File: src/rtl/regfile_wr_arbiter.sv
// -----------------------------------------------------------------------------
// regfile_wr_arbiter
//
// Shares the single write port of the register file among NUM_REQ requesters.
// Round-robin arbitration lets the current owner keep the port for up to
// MAX_BURST consecutive transfers while someone else is waiting. With no
// competition the owner keeps the port indefinitely. Each requester uses a
// valid/ready handshake. The write outputs are registered and drive the
// register file write port directly.
//
// Ports:
//   clk_i        clock, rising edge
//   rst_i        asynchronous active-high reset
//   req_valid_i  [NUM_REQ]         per-requester write request
//   req_addr_i   [NUM_REQ*ADDR_W]  packed addresses, requester i at i*ADDR_W
//   req_data_i   [NUM_REQ*DATA_W]  packed data, requester i at i*DATA_W
//   req_ready_o  [NUM_REQ]         one-hot (or zero) accept
//   stall_i      downstream hold, blocks every transfer
//   wr_en_o / wr_addr_o / wr_data_o   registered register-file write port
//   wr_src_o     requester that produced the current write
//   owner_o      current owner (meaningful while busy_o=1)
//   r0_drop_o    (only with REGFILE_WR_ARB_R0_PROTECT_EN) pulse when a
//                write to register 0 was accepted but suppressed
//   busy_o       an owner holds the port
//
// Optional build macro: REGFILE_WR_ARB_R0_PROTECT_EN makes register 0
// read-only. Writes to address 0 still complete the handshake and count
// toward the burst, but they never reach the register file.
// -----------------------------------------------------------------------------
module regfile_wr_arbiter #(
    parameter int NUM_REQ   = 4,
    parameter int ADDR_W    = 4,
    parameter int DATA_W    = 16,
    parameter int MAX_BURST = 4,
    localparam int SRC_W    = (NUM_REQ > 1) ? $clog2(NUM_REQ) : 1
) (
    input  logic                      clk_i,
    input  logic                      rst_i,
    input  logic [NUM_REQ-1:0]        req_valid_i,
    input  logic [NUM_REQ*ADDR_W-1:0] req_addr_i,
    input  logic [NUM_REQ*DATA_W-1:0] req_data_i,
    output logic [NUM_REQ-1:0]        req_ready_o,
    input  logic                      stall_i,
    output logic                      wr_en_o,
    output logic [ADDR_W-1:0]         wr_addr_o,
    output logic [DATA_W-1:0]         wr_data_o,
    output logic [SRC_W-1:0]          wr_src_o,
    output logic [SRC_W-1:0]          owner_o,
`ifdef REGFILE_WR_ARB_R0_PROTECT_EN
    output logic                      r0_drop_o,
`endif
    output logic                      busy_o
);

    localparam int CNT_W = $clog2(MAX_BURST + 1);

    typedef enum logic {
        IDLE = 1'b0,
        OWN  = 1'b1
    } state_e;

    // Unpacked views of the flat request buses
    logic [NUM_REQ-1:0][ADDR_W-1:0] addr_arr;
    logic [NUM_REQ-1:0][DATA_W-1:0] data_arr;

    for (genvar g = 0; g < NUM_REQ; g++) begin : g_unpack
        assign addr_arr[g] = req_addr_i[g*ADDR_W +: ADDR_W];
        assign data_arr[g] = req_data_i[g*DATA_W +: DATA_W];
    end

    // State
    state_e             state_q,     state_d;
    logic [SRC_W-1:0]   owner_q,     owner_d;
    logic [SRC_W-1:0]   rr_ptr_q,    rr_ptr_d;
    logic [CNT_W-1:0]   burst_cnt_q, burst_cnt_d;
    logic               wr_en_q,     wr_en_d;
    logic [ADDR_W-1:0]  wr_addr_q,   wr_addr_d;
    logic [DATA_W-1:0]  wr_data_q,   wr_data_d;
    logic [SRC_W-1:0]   wr_src_q,    wr_src_d;
`ifdef REGFILE_WR_ARB_R0_PROTECT_EN
    logic               r0_drop_q,   r0_drop_d;
`endif

    // Winner selection
    logic [NUM_REQ-1:0] owner_oh;
    logic               others_vld;
    logic               keep_owner;
    logic               win_found;
    logic [SRC_W-1:0]   win_idx;
    logic [SRC_W-1:0]   scan_idx;
    logic [SRC_W-1:0]   next_ptr;

    assign owner_oh   = NUM_REQ'(1) << owner_q;
    assign others_vld = |(req_valid_i & ~owner_oh);
    // The owner may continue while under its burst budget, or beyond it
    // when nobody else is asking.
    assign keep_owner = (state_q == OWN) && req_valid_i[owner_q] &&
                        ((burst_cnt_q < CNT_W'(MAX_BURST)) || !others_vld);

    always_comb begin
        win_found = 1'b0;
        win_idx   = '0;
        scan_idx  = '0;
        if (!stall_i && !rst_i) begin
            if (keep_owner) begin
                win_found = 1'b1;
                win_idx   = owner_q;
            end else begin
                // Scan from the far end back toward rr_ptr so the valid
                // index nearest rr_ptr is the last one written and wins.
                for (int k = NUM_REQ - 1; k >= 0; k--) begin
                    scan_idx = SRC_W'((int'(rr_ptr_q) + k) % NUM_REQ);
                    if (req_valid_i[scan_idx]) begin
                        win_found = 1'b1;
                        win_idx   = scan_idx;
                    end
                end
            end
        end
    end

    assign req_ready_o = win_found ? (NUM_REQ'(1) << win_idx) : '0;
    assign next_ptr    = (win_idx == SRC_W'(NUM_REQ - 1)) ? '0 : win_idx + 1'b1;

    // Next state and registered write port
    always_comb begin
        state_d     = state_q;
        owner_d     = owner_q;
        rr_ptr_d    = rr_ptr_q;
        burst_cnt_d = burst_cnt_q;
        wr_en_d     = 1'b0;
        wr_addr_d   = wr_addr_q;
        wr_data_d   = wr_data_q;
        wr_src_d    = wr_src_q;
`ifdef REGFILE_WR_ARB_R0_PROTECT_EN
        r0_drop_d   = 1'b0;
`endif

        if (win_found) begin
            // A winner always has valid=1, so winning is a transfer.
            wr_en_d   = 1'b1;
            wr_addr_d = addr_arr[win_idx];
            wr_data_d = data_arr[win_idx];
            wr_src_d  = win_idx;
`ifdef REGFILE_WR_ARB_R0_PROTECT_EN
            if (addr_arr[win_idx] == '0) begin
                wr_en_d   = 1'b0;
                r0_drop_d = 1'b1;
            end
`endif
            if (state_q == OWN && win_idx == owner_q) begin
                if (burst_cnt_q != CNT_W'(MAX_BURST))
                    burst_cnt_d = burst_cnt_q + 1'b1;
            end else begin
                state_d     = OWN;
                owner_d     = win_idx;
                burst_cnt_d = CNT_W'(1);
                rr_ptr_d    = next_ptr;
            end
        end else if (!stall_i) begin
            // Idle cycle without a stall releases ownership; a stall
            // leaves everything frozen.
            state_d     = IDLE;
            burst_cnt_d = '0;
        end
    end

    always_ff @(posedge clk_i or posedge rst_i) begin
        if (rst_i) begin
            state_q     <= IDLE;
            owner_q     <= '0;
            rr_ptr_q    <= '0;
            burst_cnt_q <= '0;
            wr_en_q     <= 1'b0;
            wr_addr_q   <= '0;
            wr_data_q   <= '0;
            wr_src_q    <= '0;
`ifdef REGFILE_WR_ARB_R0_PROTECT_EN
            r0_drop_q   <= 1'b0;
`endif
        end else begin
            state_q     <= state_d;
            owner_q     <= owner_d;
            rr_ptr_q    <= rr_ptr_d;
            burst_cnt_q <= burst_cnt_d;
            wr_en_q     <= wr_en_d;
            wr_addr_q   <= wr_addr_d;
            wr_data_q   <= wr_data_d;
            wr_src_q    <= wr_src_d;
`ifdef REGFILE_WR_ARB_R0_PROTECT_EN
            r0_drop_q   <= r0_drop_d;
`endif
        end
    end

    assign wr_en_o   = wr_en_q;
    assign wr_addr_o = wr_addr_q;
    assign wr_data_o = wr_data_q;
    assign wr_src_o  = wr_src_q;
    assign owner_o   = owner_q;
    assign busy_o    = (state_q == OWN);
`ifdef REGFILE_WR_ARB_R0_PROTECT_EN
    assign r0_drop_o = r0_drop_q;
`endif

endmodule

File: config.mk
export PLATFORM = asap7
export DESIGN_NAME = regfile_wr_arbiter
export DESIGN_NICKNAME = d
export VERILOG_FILES = /design/src/rtl/regfile_wr_arbiter.sv
export SDC_FILE = /design/constraint.sdc
export NUM_CORES = 1
export LEC_CHECK = 0
export BUFFER_PORTS_ARGS = -buffer_cell BUFx2_ASAP7_75t_R
export CORE_UTILIZATION = 53
export CORNER = TC
export DETAILED_ROUTE_END_ITERATION = 8
export GPL_TIMING_DRIVEN = 0
export PLACE_DENSITY = 0.95
export RECOVER_POWER = 50
export SYNTH_ARGS = -nofsm -noshare
export SYNTH_HDL_FRONTEND = slang
export SYNTH_SLANG_ARGS = --single-unit
File: constraint.sdc
# times in ps, capacitances in fF
create_clock -name clk_i -period 681 [get_ports clk_i]
set_input_delay 34.05 -clock clk_i [delete_from_list [all_inputs] [get_ports clk_i]]
set_output_delay 34.05 -clock clk_i [all_outputs]
set_load 0.5 [all_outputs]
==> Word level (Yosys, flattened, before mapping) <==
Index checks and enable logic that the tools add are counted.
{ "totals": {"regBits": 31, "inputBits": 87, "output_inout_bits": 30, "elab_cells": 79} }
{ "classes": {"addsub": 5, "magnitude_cmp": 7, "n_eq_ne": 6, "shift": 2, "mux": 36, "n_bitwise": 3, "n_reduce_logical": 12} }
{ "op_table": {"columns": ["cell", "count"], "rows": [
  ["binary-select mux 16 bit (select 2 bit)", 1],
  ["less-than comparator 2 x 3 -> 1 bit, second input constant", 6],
  ["two-way mux 16 bit", 1],
  ["two-way mux 1 bit", 15],
  ["two-way mux 2 bit", 7],
  ["two-way mux 3 bit", 4],
  ["binary-select mux 1 bit (select 2 bit)", 5],
  ["binary-select mux 4 bit (select 2 bit)", 1],
  ["two-way mux 4 bit", 2],
  ["<< shifter 1 x 2 -> 4 bit, first input constant", 2],
  ["AND reduction 2 bit", 3],
  ["adder 2 x 1 -> 2 bit, second input constant", 2],
  ["adder 2 bit, second input constant", 2],
  ["bitwise AND 4 bit", 1],
  ["logical AND 1 bit", 4],
  ["inverter 4 bit", 1],
  ["OR reduction 4 bit", 1],
  ["adder 3 x 1 -> 3 bit, second input constant", 1],
  ["logical NOT 1 bit", 3],
  ["less-than comparator 3 bit, second input constant", 1],
  ["inequality test 3 x 2 -> 1 bit, second input constant", 1],
  ["inequality test 3 bit, second input constant", 1],
  ["== test 2 bit", 1],
  ["== test 2 bit, second input constant", 1],
  ["4 further kinds", 4]
]} }

==> Logic depth before layout (Yosys ltp) <==
Gate-level depths: netlist of the first run.
{ "depth": {"depth_word": 13, "mapped_depth": 12, "depth_no_buf": 9} }

==> Worst setup path before layout of the first run <==
OpenSTA, ideal clock, no wires.
{ "synth_timing": {"path_type": "register to register", "start": "register owner_q[0] (netlist: owner_o[0])", "end": "register wr_data_q[3] (netlist: wr_data_o[3])", "setup_ps": 20.0, "t_arrival_ps": 370.7, "required_time_ps": 661.0, "setup_slack_ps": 290.2, "path_stages_with_launch": 12, "n_path_buf": 4, "period_less_slack_ps": 390.8, "path_cell_list": "DFFASRHQNx1 BUFx3 OR5x1 OA211x2 BUFx6f OA221x2 OAI21x1 OR2x2 BUFx2 BUFx3 OA22x2 OA211x2"} }
{ "synth_between": {"elab_chain_len": 11, "word_cells_on_any_way": 16, "cone_classes": "shift: 1; mux: 8; bitwise: 2; reduce/logical: 5"} }
{ "synth_rtl": {"columns": ["item", "line", "source"], "rows": [
  ["from (decl)", "73", "logic [SRC_W-1:0] owner_q, owner_d;"],
  ["from (signal assigned)", "183", "owner_q <= owner_d;"],
  ["<< shifter 1 x 2 -> 4 bit", "93", "assign owner_oh = NUM_REQ'(1) << owner_q;"],
  ["inverter 4 bit", "94", "assign others_vld = |(req_valid_i & ~owner_oh);"],
  ["bitwise AND 4 bit", "94", null],
  ["OR reduction 4 bit", "94", null],
  ["logical NOT 1 bit", "98", "((burst_cnt_q < CNT_W'(MAX_BURST)) || !others_vld);"],
  ["logical OR 1 bit", "98", null],
  ["logical AND 1 bit", "97", "assign keep_owner = (state_q == OWN) && req_valid_i[owner_q] &&"],
  ["two-way mux 2 bit", "105", "if (keep_owner) begin"],
  ["two-way mux 2 bit", "104", "if (!stall_i && !rst_i) begin"],
  ["binary-select mux 16 bit (select 2 bit)", "143", "wr_data_d = data_arr[win_idx];"],
  ["two-way mux 16 bit (not written as such)", "143", null],
  ["to (signal assigned)", "188", "wr_data_q <= wr_data_d;"],
  ["to (decl)", "78", "logic [DATA_W-1:0] wr_data_q, wr_data_d;"]
]} }
Parallel ways exist; a longest one is shown, timed or not. The select of a mux whose other input is x is not followed.
A chain may end at the register's enable or synchronous reset.

==> Worst setup path after layout of the first run <==
{ "layout_timing": {"start": "register owner_q[0] (netlist: owner_o[0])", "end": "output req_ready_o[3]"} }
{ "layout_between": {"elab_chain_len": 11, "word_cells_on_any_way": 16, "cone_classes": "shift: 2; mux: 7; bitwise: 2; reduce/logical: 5"} }
{ "layout_rtl": {"columns": ["item", "line", "source"], "rows": [
  ["<< shifter 1 x 2 -> 4 bit", "93", null],
  ["inverter 4 bit", "94", null],
  ["bitwise AND 4 bit", "94", null],
  ["OR reduction 4 bit", "94", null],
  ["logical NOT 1 bit", "98", null],
  ["logical OR 1 bit", "98", null],
  ["logical AND 1 bit", "97", null],
  ["two-way mux 2 bit", "105", null],
  ["two-way mux 2 bit", "104", null],
  ["<< shifter 1 x 2 -> 4 bit", "122", "assign req_ready_o = win_found ? (NUM_REQ'(1) << win_idx) : '0;"],
  ["two-way mux 4 bit *", "122", null],
  ["to (decl)", "42", "output logic [NUM_REQ-1:0] req_ready_o,"]
]} }
Mark *: on every way between the ends. The rest lies on a longest branch, timed or not. The select of a mux whose other input is x is not followed.

==> reports/metrics.yaml, run 1 <==
outcome: "finished clean"
hold_start: "stall_i"
via_per_inst: 6.26
hp-class: "in2reg"
cts-root-buf: "BUFx2"
regArea_um2: 11.8
synth_seq_cells: 31
drv_slew: 0
clock_sinks: 31
timing.final.crit_share_pct: 68.2
rows: 29
worstPathMaxFanout: 10
fin_hold_ws_ps: 8.17
maxCapViolations: 0
grt.overflow.total: 0
drtIter0Drc: 76
fin_tns_setup_ps: 0
syn_avg_cell_area_um2: 0.130
grt_pass1_wl_mm: 1.28
finalCriticalPeriod_ps: 464
rr_endpoint: "wr_data_o[11]"
antenna_cells: 0
total_power_w: 0.000213
p_per_area_nw_per_um2: 4690
cp-end-kind: "primary output"
num_io_pins: 117
post_synth_num_cell_types: 30
synth_warnings: 1
finalInstanceArea_um2: 45.3
yosys.area.top_type: "DFFASRHQNx1"
dieArea_um2: 98.2
rsz0062_at_grt: "no"
nets: 494
vias: 2911
synth_area_leaders: "DFFASRHQNx1 35%, OA22x2 8.8%, OA211x2 7.7%"
reg2reg_setup_slack_ps: 260
layout_common_cells: "129 x BUFx2, 36 x INVx1, 31 x DFFASRHQNx1, 31 x TIEHIx1, 28 x NAND2x1"
multi_input_area_um2: 18.1
track_usage_pct: 9.99
dr.pass1.iters: 4
holdPathEnd: "busy_o"
seq_area_frac_synth_pct: 35.4
synth.top_cell.area_share_pct: 35.4
fmax_mhz: 2150
clock_latency_ps: 50
ff2ff_path_depth: 11
hold_viol: 0
worst_pin_slew_ps: 265
fillers: 312
detail-route-antenna-nets: 0
cts-resized-gates: 0
layout-drive-gt1-share_pct: 53.8
wl_per_cell_um: 1.73
r2r-start: "owner_o[0]"
placed_area_um2: 44.6
grt_max_degree: 32
cts_tree: "built"
totalWireLength_um: 805
cts_htree_levels: 2
slew_headroom_pct: 17.2
core_area_um2: 61.7
clockBufferDepth: 2
numCtsBuffers: 5
clkTransAtPathRegs_ps: 29
vdd_drop_max_mv: 1.20
setup_viol: 0
syn_to_final_growth_pct: 36.6
dieHeight_um: 9.91
cp.arrival_ps: 430
place_hpwl_um: 671
syn_inst: 255
grt_pass1_vias: 2918
p_leak_nw: 33.1
start_kind: "register"
final_common_cell: "BUFx2"
initial_core_util_pct: 53.7
hold_depth: 2
critPathKind: "reg2out"
finClkSkew_ps: 5.13
gp_congestion: 0.555
drc_errors: 0
crit_required_ps: 647
port_buffers: 115
syn_area_um2: 33.2
ctsHoldBuffers: 0
postCtsSetupBuffers: 0
die_x_um: 9.91
worst max-delay path, stage by stage (launching register included):
cell and delay [ps]:
DFFASRHQNx1 60, BUFx3 31, OR5x1 43, OA211x2 38, BUFx6f 21, OA221x2 41, OAI21x1 24, OR2x2 27
BUFx2 30, BUFx3 33, INVx1 10, BUFx2 19
power breakdown:
| group | switching [W] | leakage [nW] | total, W | internal [W] |
|---|---|---|---|---|
| registers | 0.00000953 | 5.54 | 0.0000763 | 0.0000668 |
| clock network | 0.0000179 | 0.887 | 0.0000364 | 0.0000185 |
| logic | 0.0000436 | 26.6 | 0.0000998 | 0.0000562 |
| total | 0.0000710 | 33.1 | 0.000213 | 0.000141 |
worst max path at each step:
stage / depth (start not counted) / to / from / slack (ps)
after global routing: 11 / req_ready_o[3] / owner_o[0] / 203
after detailed placement: 11 / wr_data_o[3] / owner_o[0] / 267
after floorplan: 11 / wr_data_o[3] / owner_o[0] / 290
final: 11 / req_ready_o[3] / owner_o[0] / 217
after CTS: 11 / req_ready_o[3] / owner_o[0] / 217
after global placement: 11 / wr_data_o[3] / owner_o[0] / 268
kinds of logic after synthesis:
group / after synthesis / synth area share (%)
and+or+nand+nor: 70 / 19.0
DFF: 31 / 35.4
other: 1 / 0.132
AOI/OAI and AO/OA: 97 / 35.0
xor gates and xnor gates: 1 / 0.484
buffers and inverters: 55 / 9.89
through the flow:
step	cells	setup slack, ps	utilization [%]
after CTS	465	217	73.4
final	465	217	73.4
after floorplan	285	290	-
after global routing	465	203	73.4
after global placement	458	268	72.2
after detailed placement	458	267	72.2
state kept, by name (all words and copies together), names as in the netlist:
name         flops
busy_o           1
wr_src_o         2
wr_data_o       16
burst_cnt_q      3
wr_en_o          1
owner_o          2
rr_ptr_q         2
wr_addr_o        4
cells in the mapped netlist:
cell / instances
OR2x2: 5
INVx2: 2
OR4x1: 1
BUFx3: 4
AOI211x1: 1
AO32x1: 1
AOI221x1: 1
OR3x1: 5
TIEHIx1: 1
AOI21x1: 4
OA21x2: 6
DFFASRHQNx1: 31
AO221x1: 4
AO21x1: 27
BUFx6f: 4
INVx1: 36
NAND2x1: 28
OA221x2: 1
OA22x2: 20
NOR3x1: 2
XOR2x2: 1
AO211x2: 1
OA211x2: 22
OA31x2: 1
AND2x2: 21
OAI21x1: 8
AND3x1: 3
NOR2x1: 4
OR5x1: 1
BUFx2: 9
metal layers:
layer / vias to the layer above / wire length, um / part of all wire [%] / GRT usage, %
M6: 0 / 0 / 0 / 0
M3: 236 / 370 / 46 / 19.8
M7: - / 0 / 0 / 0
M4: 64 / 105 / 13 / 3.31
M5: 0 / 65 / 8.1 / 4.75
M2: 1460 / 263 / 33 / 21.2
M1: 1151 / - / - / -
layout make-up:
| cell class | instances | area share [%] |
|---|---|---|
| tap | 58 | 3.73 |
| sequential | 31 | 25.9 |
| multi-input combinational | 168 | 39.9 |
| inverter | 38 | 3.73 |
| timing repair buffer | 115 | 18.5 |
| clock buffer | 7 | 1.64 |
| tie | 31 | 2.99 |
| buffer | 17 | 3.51 |
No activity file was read; power rests on OpenSTA's default activity.
==> run 2: changes to the inputs <==
CORE_UTILIZATION = 44   (was 53)
PLACE_DENSITY = 0.89   (was 0.95)
clock period = 393 ps   (was 681 ps; I/O delays follow)
==> run 2 against run 1 <==
Combinational power up 89%. Worst hold slack gained 1.1 ps. Sequential share of layout area is 0.96 points lower. Non-clock buffer count increased by 11.
==> reports/metrics.yaml, run 2 (synthesis results as in run 1) <==
outcome: "finished clean"
vdd_drop_max_mv: 2.06
slew_headroom_pct: 15.3
clock_latency_ps: 51
largest_reg_flops: 16
detail-route-antenna-nets: 0
p_per_area_nw_per_um2: 8100
grt_max_degree: 32
p_clk_share_pct: 15.7
worst_pin_slew_ps: 271
m2Wirelength_um: 283
numCtsBuffers: 5
swShare_pct: 33.3
dieArea_um2: 114
nets: 505
clock_sinks: 31
cts-root-buf: "BUFx2"
r2r-start: "owner_o[0]"
layout_common_cells: "127 x BUFx2, 34 x INVx1, 31 x DFFASRHQNx1, 31 x TIEHIx1"
setup_viol: 0
dieHeight_um: 10.7
final_cells: 481
fmax_mhz: 2550
ff2ff_path_depth: 11
grt.overflow.total: 0
reg2reg_setup_slack_ps: 4
p_leak_nw: 36.2
holdPathEnd: "burst_cnt_q[2]"
cts_tree: "built"
rsz0062_at_grt: "yes"
m4_wirelength_um: 117
vias: 3014
numPlacedInstances: 462
initial_core_util_pct: 45.9
place_hpwl_um: 685
seqPwrFrac_pct: 34.8
finClkSkew_ps: 5.14
wl_per_cell_um: 1.78
grt_pass1_wl_mm: 1.36
internal_power_w: 0.000254
core_area_um2: 72.3
cp-end-kind: "primary output"
cp.arrival_ps: 372
cts_htree_levels: 2
fin_tns_setup_ps: 0
rows: 31
hold_depth: 3
switchingPower_w: 0.000127
rr_endpoint: "wr_data_o[3]"
totalWireLength_um: 858
grt_pass1_vias: 3023
timing.final.crit_share_pct: 99.7
maxCapViolations: 0
antenna_cells: 0
layout-drive-gt1-share_pct: 55.8
p_comb_share_pct: 49.5
track_usage_pct: 9.31
hold_start: "stall_i"
wl_m3_um: 374
hp-class: "in2reg"
finalCriticalPeriod_ps: 392
fillers: 374
die_x_um: 10.7
clockBufferDepth: 2
drc_errors: 0
port_buffers: 115
drv_slew: 0
num_io_pins: 117
via_per_inst: 6.27
syn_to_final_growth_pct: 41.8
start_kind: "register"
critPathKind: "reg2out"
final_common_cell: "BUFx2"
dr.pass1.iters: 3
hold_viol: 0
crit_required_ps: 373
clkTransAtPathRegs_ps: 30
worstPathMaxFanout: 5
drtIter0Drc: 58
gp_congestion: 0.531
-- run 2: power groups by stage --
| stage | Sequential (W) | Combinational [W] | Clock [W] |
|---|---|---|---|
| detailed placement | 0.000135 | 0.000172 | 0 |
| global route | 0.000134 | 0.000198 | 0.0000631 |
| CTS | 0.000133 | 0.000187 | 0.0000604 |
| floorplan | 0.000133 | 0.000120 | 0 |
| global placement | 0.000135 | 0.000170 | 0 |
| finish | 0.000133 | 0.000189 | 0.0000597 |
-- run 2: area by class of cell --
class	instances	area [um2]	area share [%]
inverters	38	1.74	3.69
tie cells	31	1.36	2.88
plain buffers	13	1.34	2.85
repair buffers	130	9.94	21.1
multi-input cells	168	18.4	39.1
well taps	62	1.81	3.84
flip-flops and latches	31	11.8	25.0
clock buffers	8	0.714	1.52
-- run 2: how the worst max path moves through the flow --
| stage | startpoint | end | slack (ps) |
|---|---|---|---|
| after global routing | owner_o[0] | req_ready_o[0] | -9 |
| after floorplan | owner_o[0] | wr_data_o[3] | 2 |
| after global placement | owner_o[0] | wr_data_o[7] | -19 |
| after CTS | owner_o[0] | req_ready_o[3] | -3 |
| after detailed placement | owner_o[0] | wr_data_o[7] | -20 |
| final | owner_o[0] | req_ready_o[0] | 1 |
-- run 2: critical path: stages (launching register included) --
cell,delay (ps)
DFFASRHQNx1,65
BUFx6f,24
OR5x1,40
OA211x2,47
OA221x2,47
OAI21x1,29
BUFx6f,26
AND3x1,24
BUFx3,17
-- run 2: per-stage QoR --
step                area [um2]  util (%)  setup WS, ps  hold slack (ps)  total power (W)
floorplan                 34.5         -          2.25             26.0         0.000253
global placement          44.7      61.8         -18.6             52.0         0.000304
detailed placement        44.7      61.8         -20.2             52.3         0.000307
CTS                       46.9      64.9         -3.17             8.06         0.000380
global route              47.0      65.0         -9.25             7.36         0.000395
finish                    47.0      65.0          1.34             9.22         0.000381
-- run 2: what timing repair did --
item / in CTS / in global routing
setup buffers: 12 / 2
endpoints found under the hold margin: 4 / 0
pin swaps: 7 / 7
hold buffers: 1 / 0
gates resized for setup: 16 / 6
endpoints found under the setup margin: 15 / 15
-- run 2: metal layers --
metal | share of wire [%] | vias up | global-route usage [%]
M5 | 9.4 | 0 | 5.36
M6 | 0 | 0 | 0
M7 | 0 | - | 0
M2 | 33 | 1565 | 19.6
M1 | - | 1174 | -
M3 | 44 | 201 | 17.8
M4 | 14 | 74 | 3.14
==> run 3: changes to the inputs <==
CORE_MARGIN = 2.5   (was default)
PLACE_DENSITY = default   (was 0.89)
PLACE_DENSITY_LB_ADDON = 0.1   (was default)
SETUP_SLACK_MARGIN = 2.0   (was default)
==> run 3 against run 2 <==
The flow now finishes with violations (negative setup slack). Largest cell class unchanged. Via count is 0.40% higher. Combinational power barely moved. Sequential power about the same. Clock power grew 10%. Cell count did not move. Flip-flop and latch count did not move. Maximum frequency fell by 0.66%. Critical endpoint is now req_ready_o[3]. Sequential share of layout area decreased by 0.28 points. Clock-buffer cell count shrank 1. Final area grew 1.1%. Power grew 1.9%. Critical path type unchanged. Clock skew fell by 0.072 ps.
==> reports/metrics.yaml, run 3 (synthesis results as in run 1) <==
wl_per_cell_um: 2.12
fmax_mhz: 2540
core_area_um2: 72.3
wl_m3_um: 430
setup_viol: 1
grt.overflow.total: 0
clock_sinks: 31
cts_tree: "built"
total_power_w: 0.000388
hp-class: "in2reg"
place_hpwl_um: 842
cts_htree_levels: 2
fin_hold_ws_ps: 8.43
m2Wirelength_um: 346
grt_max_degree: 32
path_common_cell: "BUFx6f"
p_leak_nw: 37.8
num_io_pins: 117
final_util_pct: 65.8
numPlacedInstances: 462
timing.final.crit_share_pct: 100
setup_ws_ps: -1.26
drtIter0Drc: 74
layout_common_cells: "123 x BUFx2, 34 x INVx1, 31 x DFFASRHQNx1, 31 x TIEHIx1, 27 x AO21x1"
slew_headroom_pct: 15.2
violations: "negative setup slack"
largest_reg_flops: 16
path_cells: "BUFx6f -> BUFx6f -> NAND2x2 -> OA211x2 -> AO211x2 -> OA221x2 -> OAI21x1 -> OR2x6 -> BUFx12f -> INVx3 -> BUFx3"
clock_latency_ps: 52
grt_pass1_vias: 2943
drv_slew: 0
detail-route-antenna-nets: 0
nets: 505
finalCriticalPeriod_ps: 394
port_buffers: 115
dr.pass1.iters: 4
p_per_area_nw_per_um2: 8160
max_stage_delay_ps: 64
via_per_inst: 6.29
final_common_cell: "BUFx2"
track_usage_pct: 6.43
worstPathMaxFanout: 6
critPathKind: "reg2out"
totalWireLength_mm: 1.02
maxCapViolations: 0
start_kind: "register"
hold_viol: 0
initial_core_util_pct: 45.9
layout-drive-gt1-share_pct: 56.1
m4_wirelength_um: 108
finClkSkew_ps: 5.06
cp.arrival_ps: 375
rsz0062_at_grt: "yes"
path_delay_family: "compound AO/OA/AOI/OAI gates"
rows: 31
worst_pin_slew_ps: 271
antenna_cells: 0
dieHeight_um: 13.7
drc_errors: 0
highest_layer: "M5"
clkTransAtPathRegs_ps: 32
slowest_stage: "DFFASRHQNx1"
vias: 3026
vdd_drop_max_mv: 1.93
crit_required_ps: 373
outcome: "finished with violations"
cp-end-kind: "primary output"
gp_congestion: 0.525
die_x_um: 13.7
final_cells: 481
grt_pass1_wl_mm: 1.54
syn_to_final_growth_pct: 43.4
path_buf_inv: 5
numCtsBuffers: 5
clockBufferDepth: 2
dieArea_um2: 187
cts-root-buf: "BUFx2"
run 3: changes by cell type in the layout (fill, tap and decap cells not counted), sizes merged:
cell  before  now
BUF      151  150
INV       38   39
run 3: final cells by class:
| cell class | count | area [um2] |
|---|---|---|
| repair buffers | 129 | 10.0 |
| multi-input cells | 168 | 18.4 |
| flip-flops and latches | 31 | 11.8 |
| inverters | 38 | 1.76 |
| clock inverters | 1 | 0.0729 |
| plain buffers | 14 | 1.60 |
| well taps | 62 | 1.81 |
| tie cells | 31 | 1.36 |
| clock buffers | 7 | 0.744 |
| fillers | 444 | 24.7 |
run 3: worst paths after layout:
path | startpoint | end | slack [ps] | cells after the start
min in group asynchronous | rst_i | busy_o | 32 | 2
max in group asynchronous | rst_i | rr_ptr_q[0] | 309 | 2
min | stall_i | busy_o | 8 | 3
max | owner_o[0] | req_ready_o[3] | -1 | 11
max reg2reg | owner_o[0] | wr_data_o[8] | 5 | 12
min reg2reg | wr_src_o[0] | wr_src_o[0] | 55 | 1
run 3: metal layers:
layer | track usage [%] | vias to the layer above
M1 | - | 1174
M2 | 12.3 | 1558
M3 | 11.2 | 203
M4 | 2.95 | 91
M5 | 5.46 | 0
M6 | 0 | 0
M7 | 0 | -
run 3: worst reg2reg max path, delay by kind of cell, from the launching register on:
family                 cells  stage delay (ps)
AO/OA/AOI/OAI              6              189
buffers and inverters      4               77
flip-flops                 1               64
AND/OR/NAND/NOR            2               41
run 3: what timing repair did:
item	4_1_cts	5_1_grt
gates resized for setup	18	13
setup buffers	11	2
setup endpoints to repair	18	23
hold buffers	1	0
cloned	0	0
hold endpoints to repair	4	0
pin swaps	6	8
run 3: metrics by stage:
stage	setup WS [ps]	area, um2	TNS (ps)
finish	-1.26	47.6	-1.26
global route	-13.1	47.6	-43.0
CTS	-1.81	47.0	-1.81
detailed placement	-23.9	44.7	-247
global placement	-23.4	44.7	-237
floorplan	2.25	34.5	0
run 3: report_power, final:
part / total [W] / internal, W / leakage [nW] / switching [W]
combinational: 0.000190 / 0.000110 / 31.3 / 0.0000804
sequential: 0.000132 / 0.000116 / 5.54 / 0.0000163
clock: 0.0000657 / 0.0000330 / 0.964 / 0.0000326
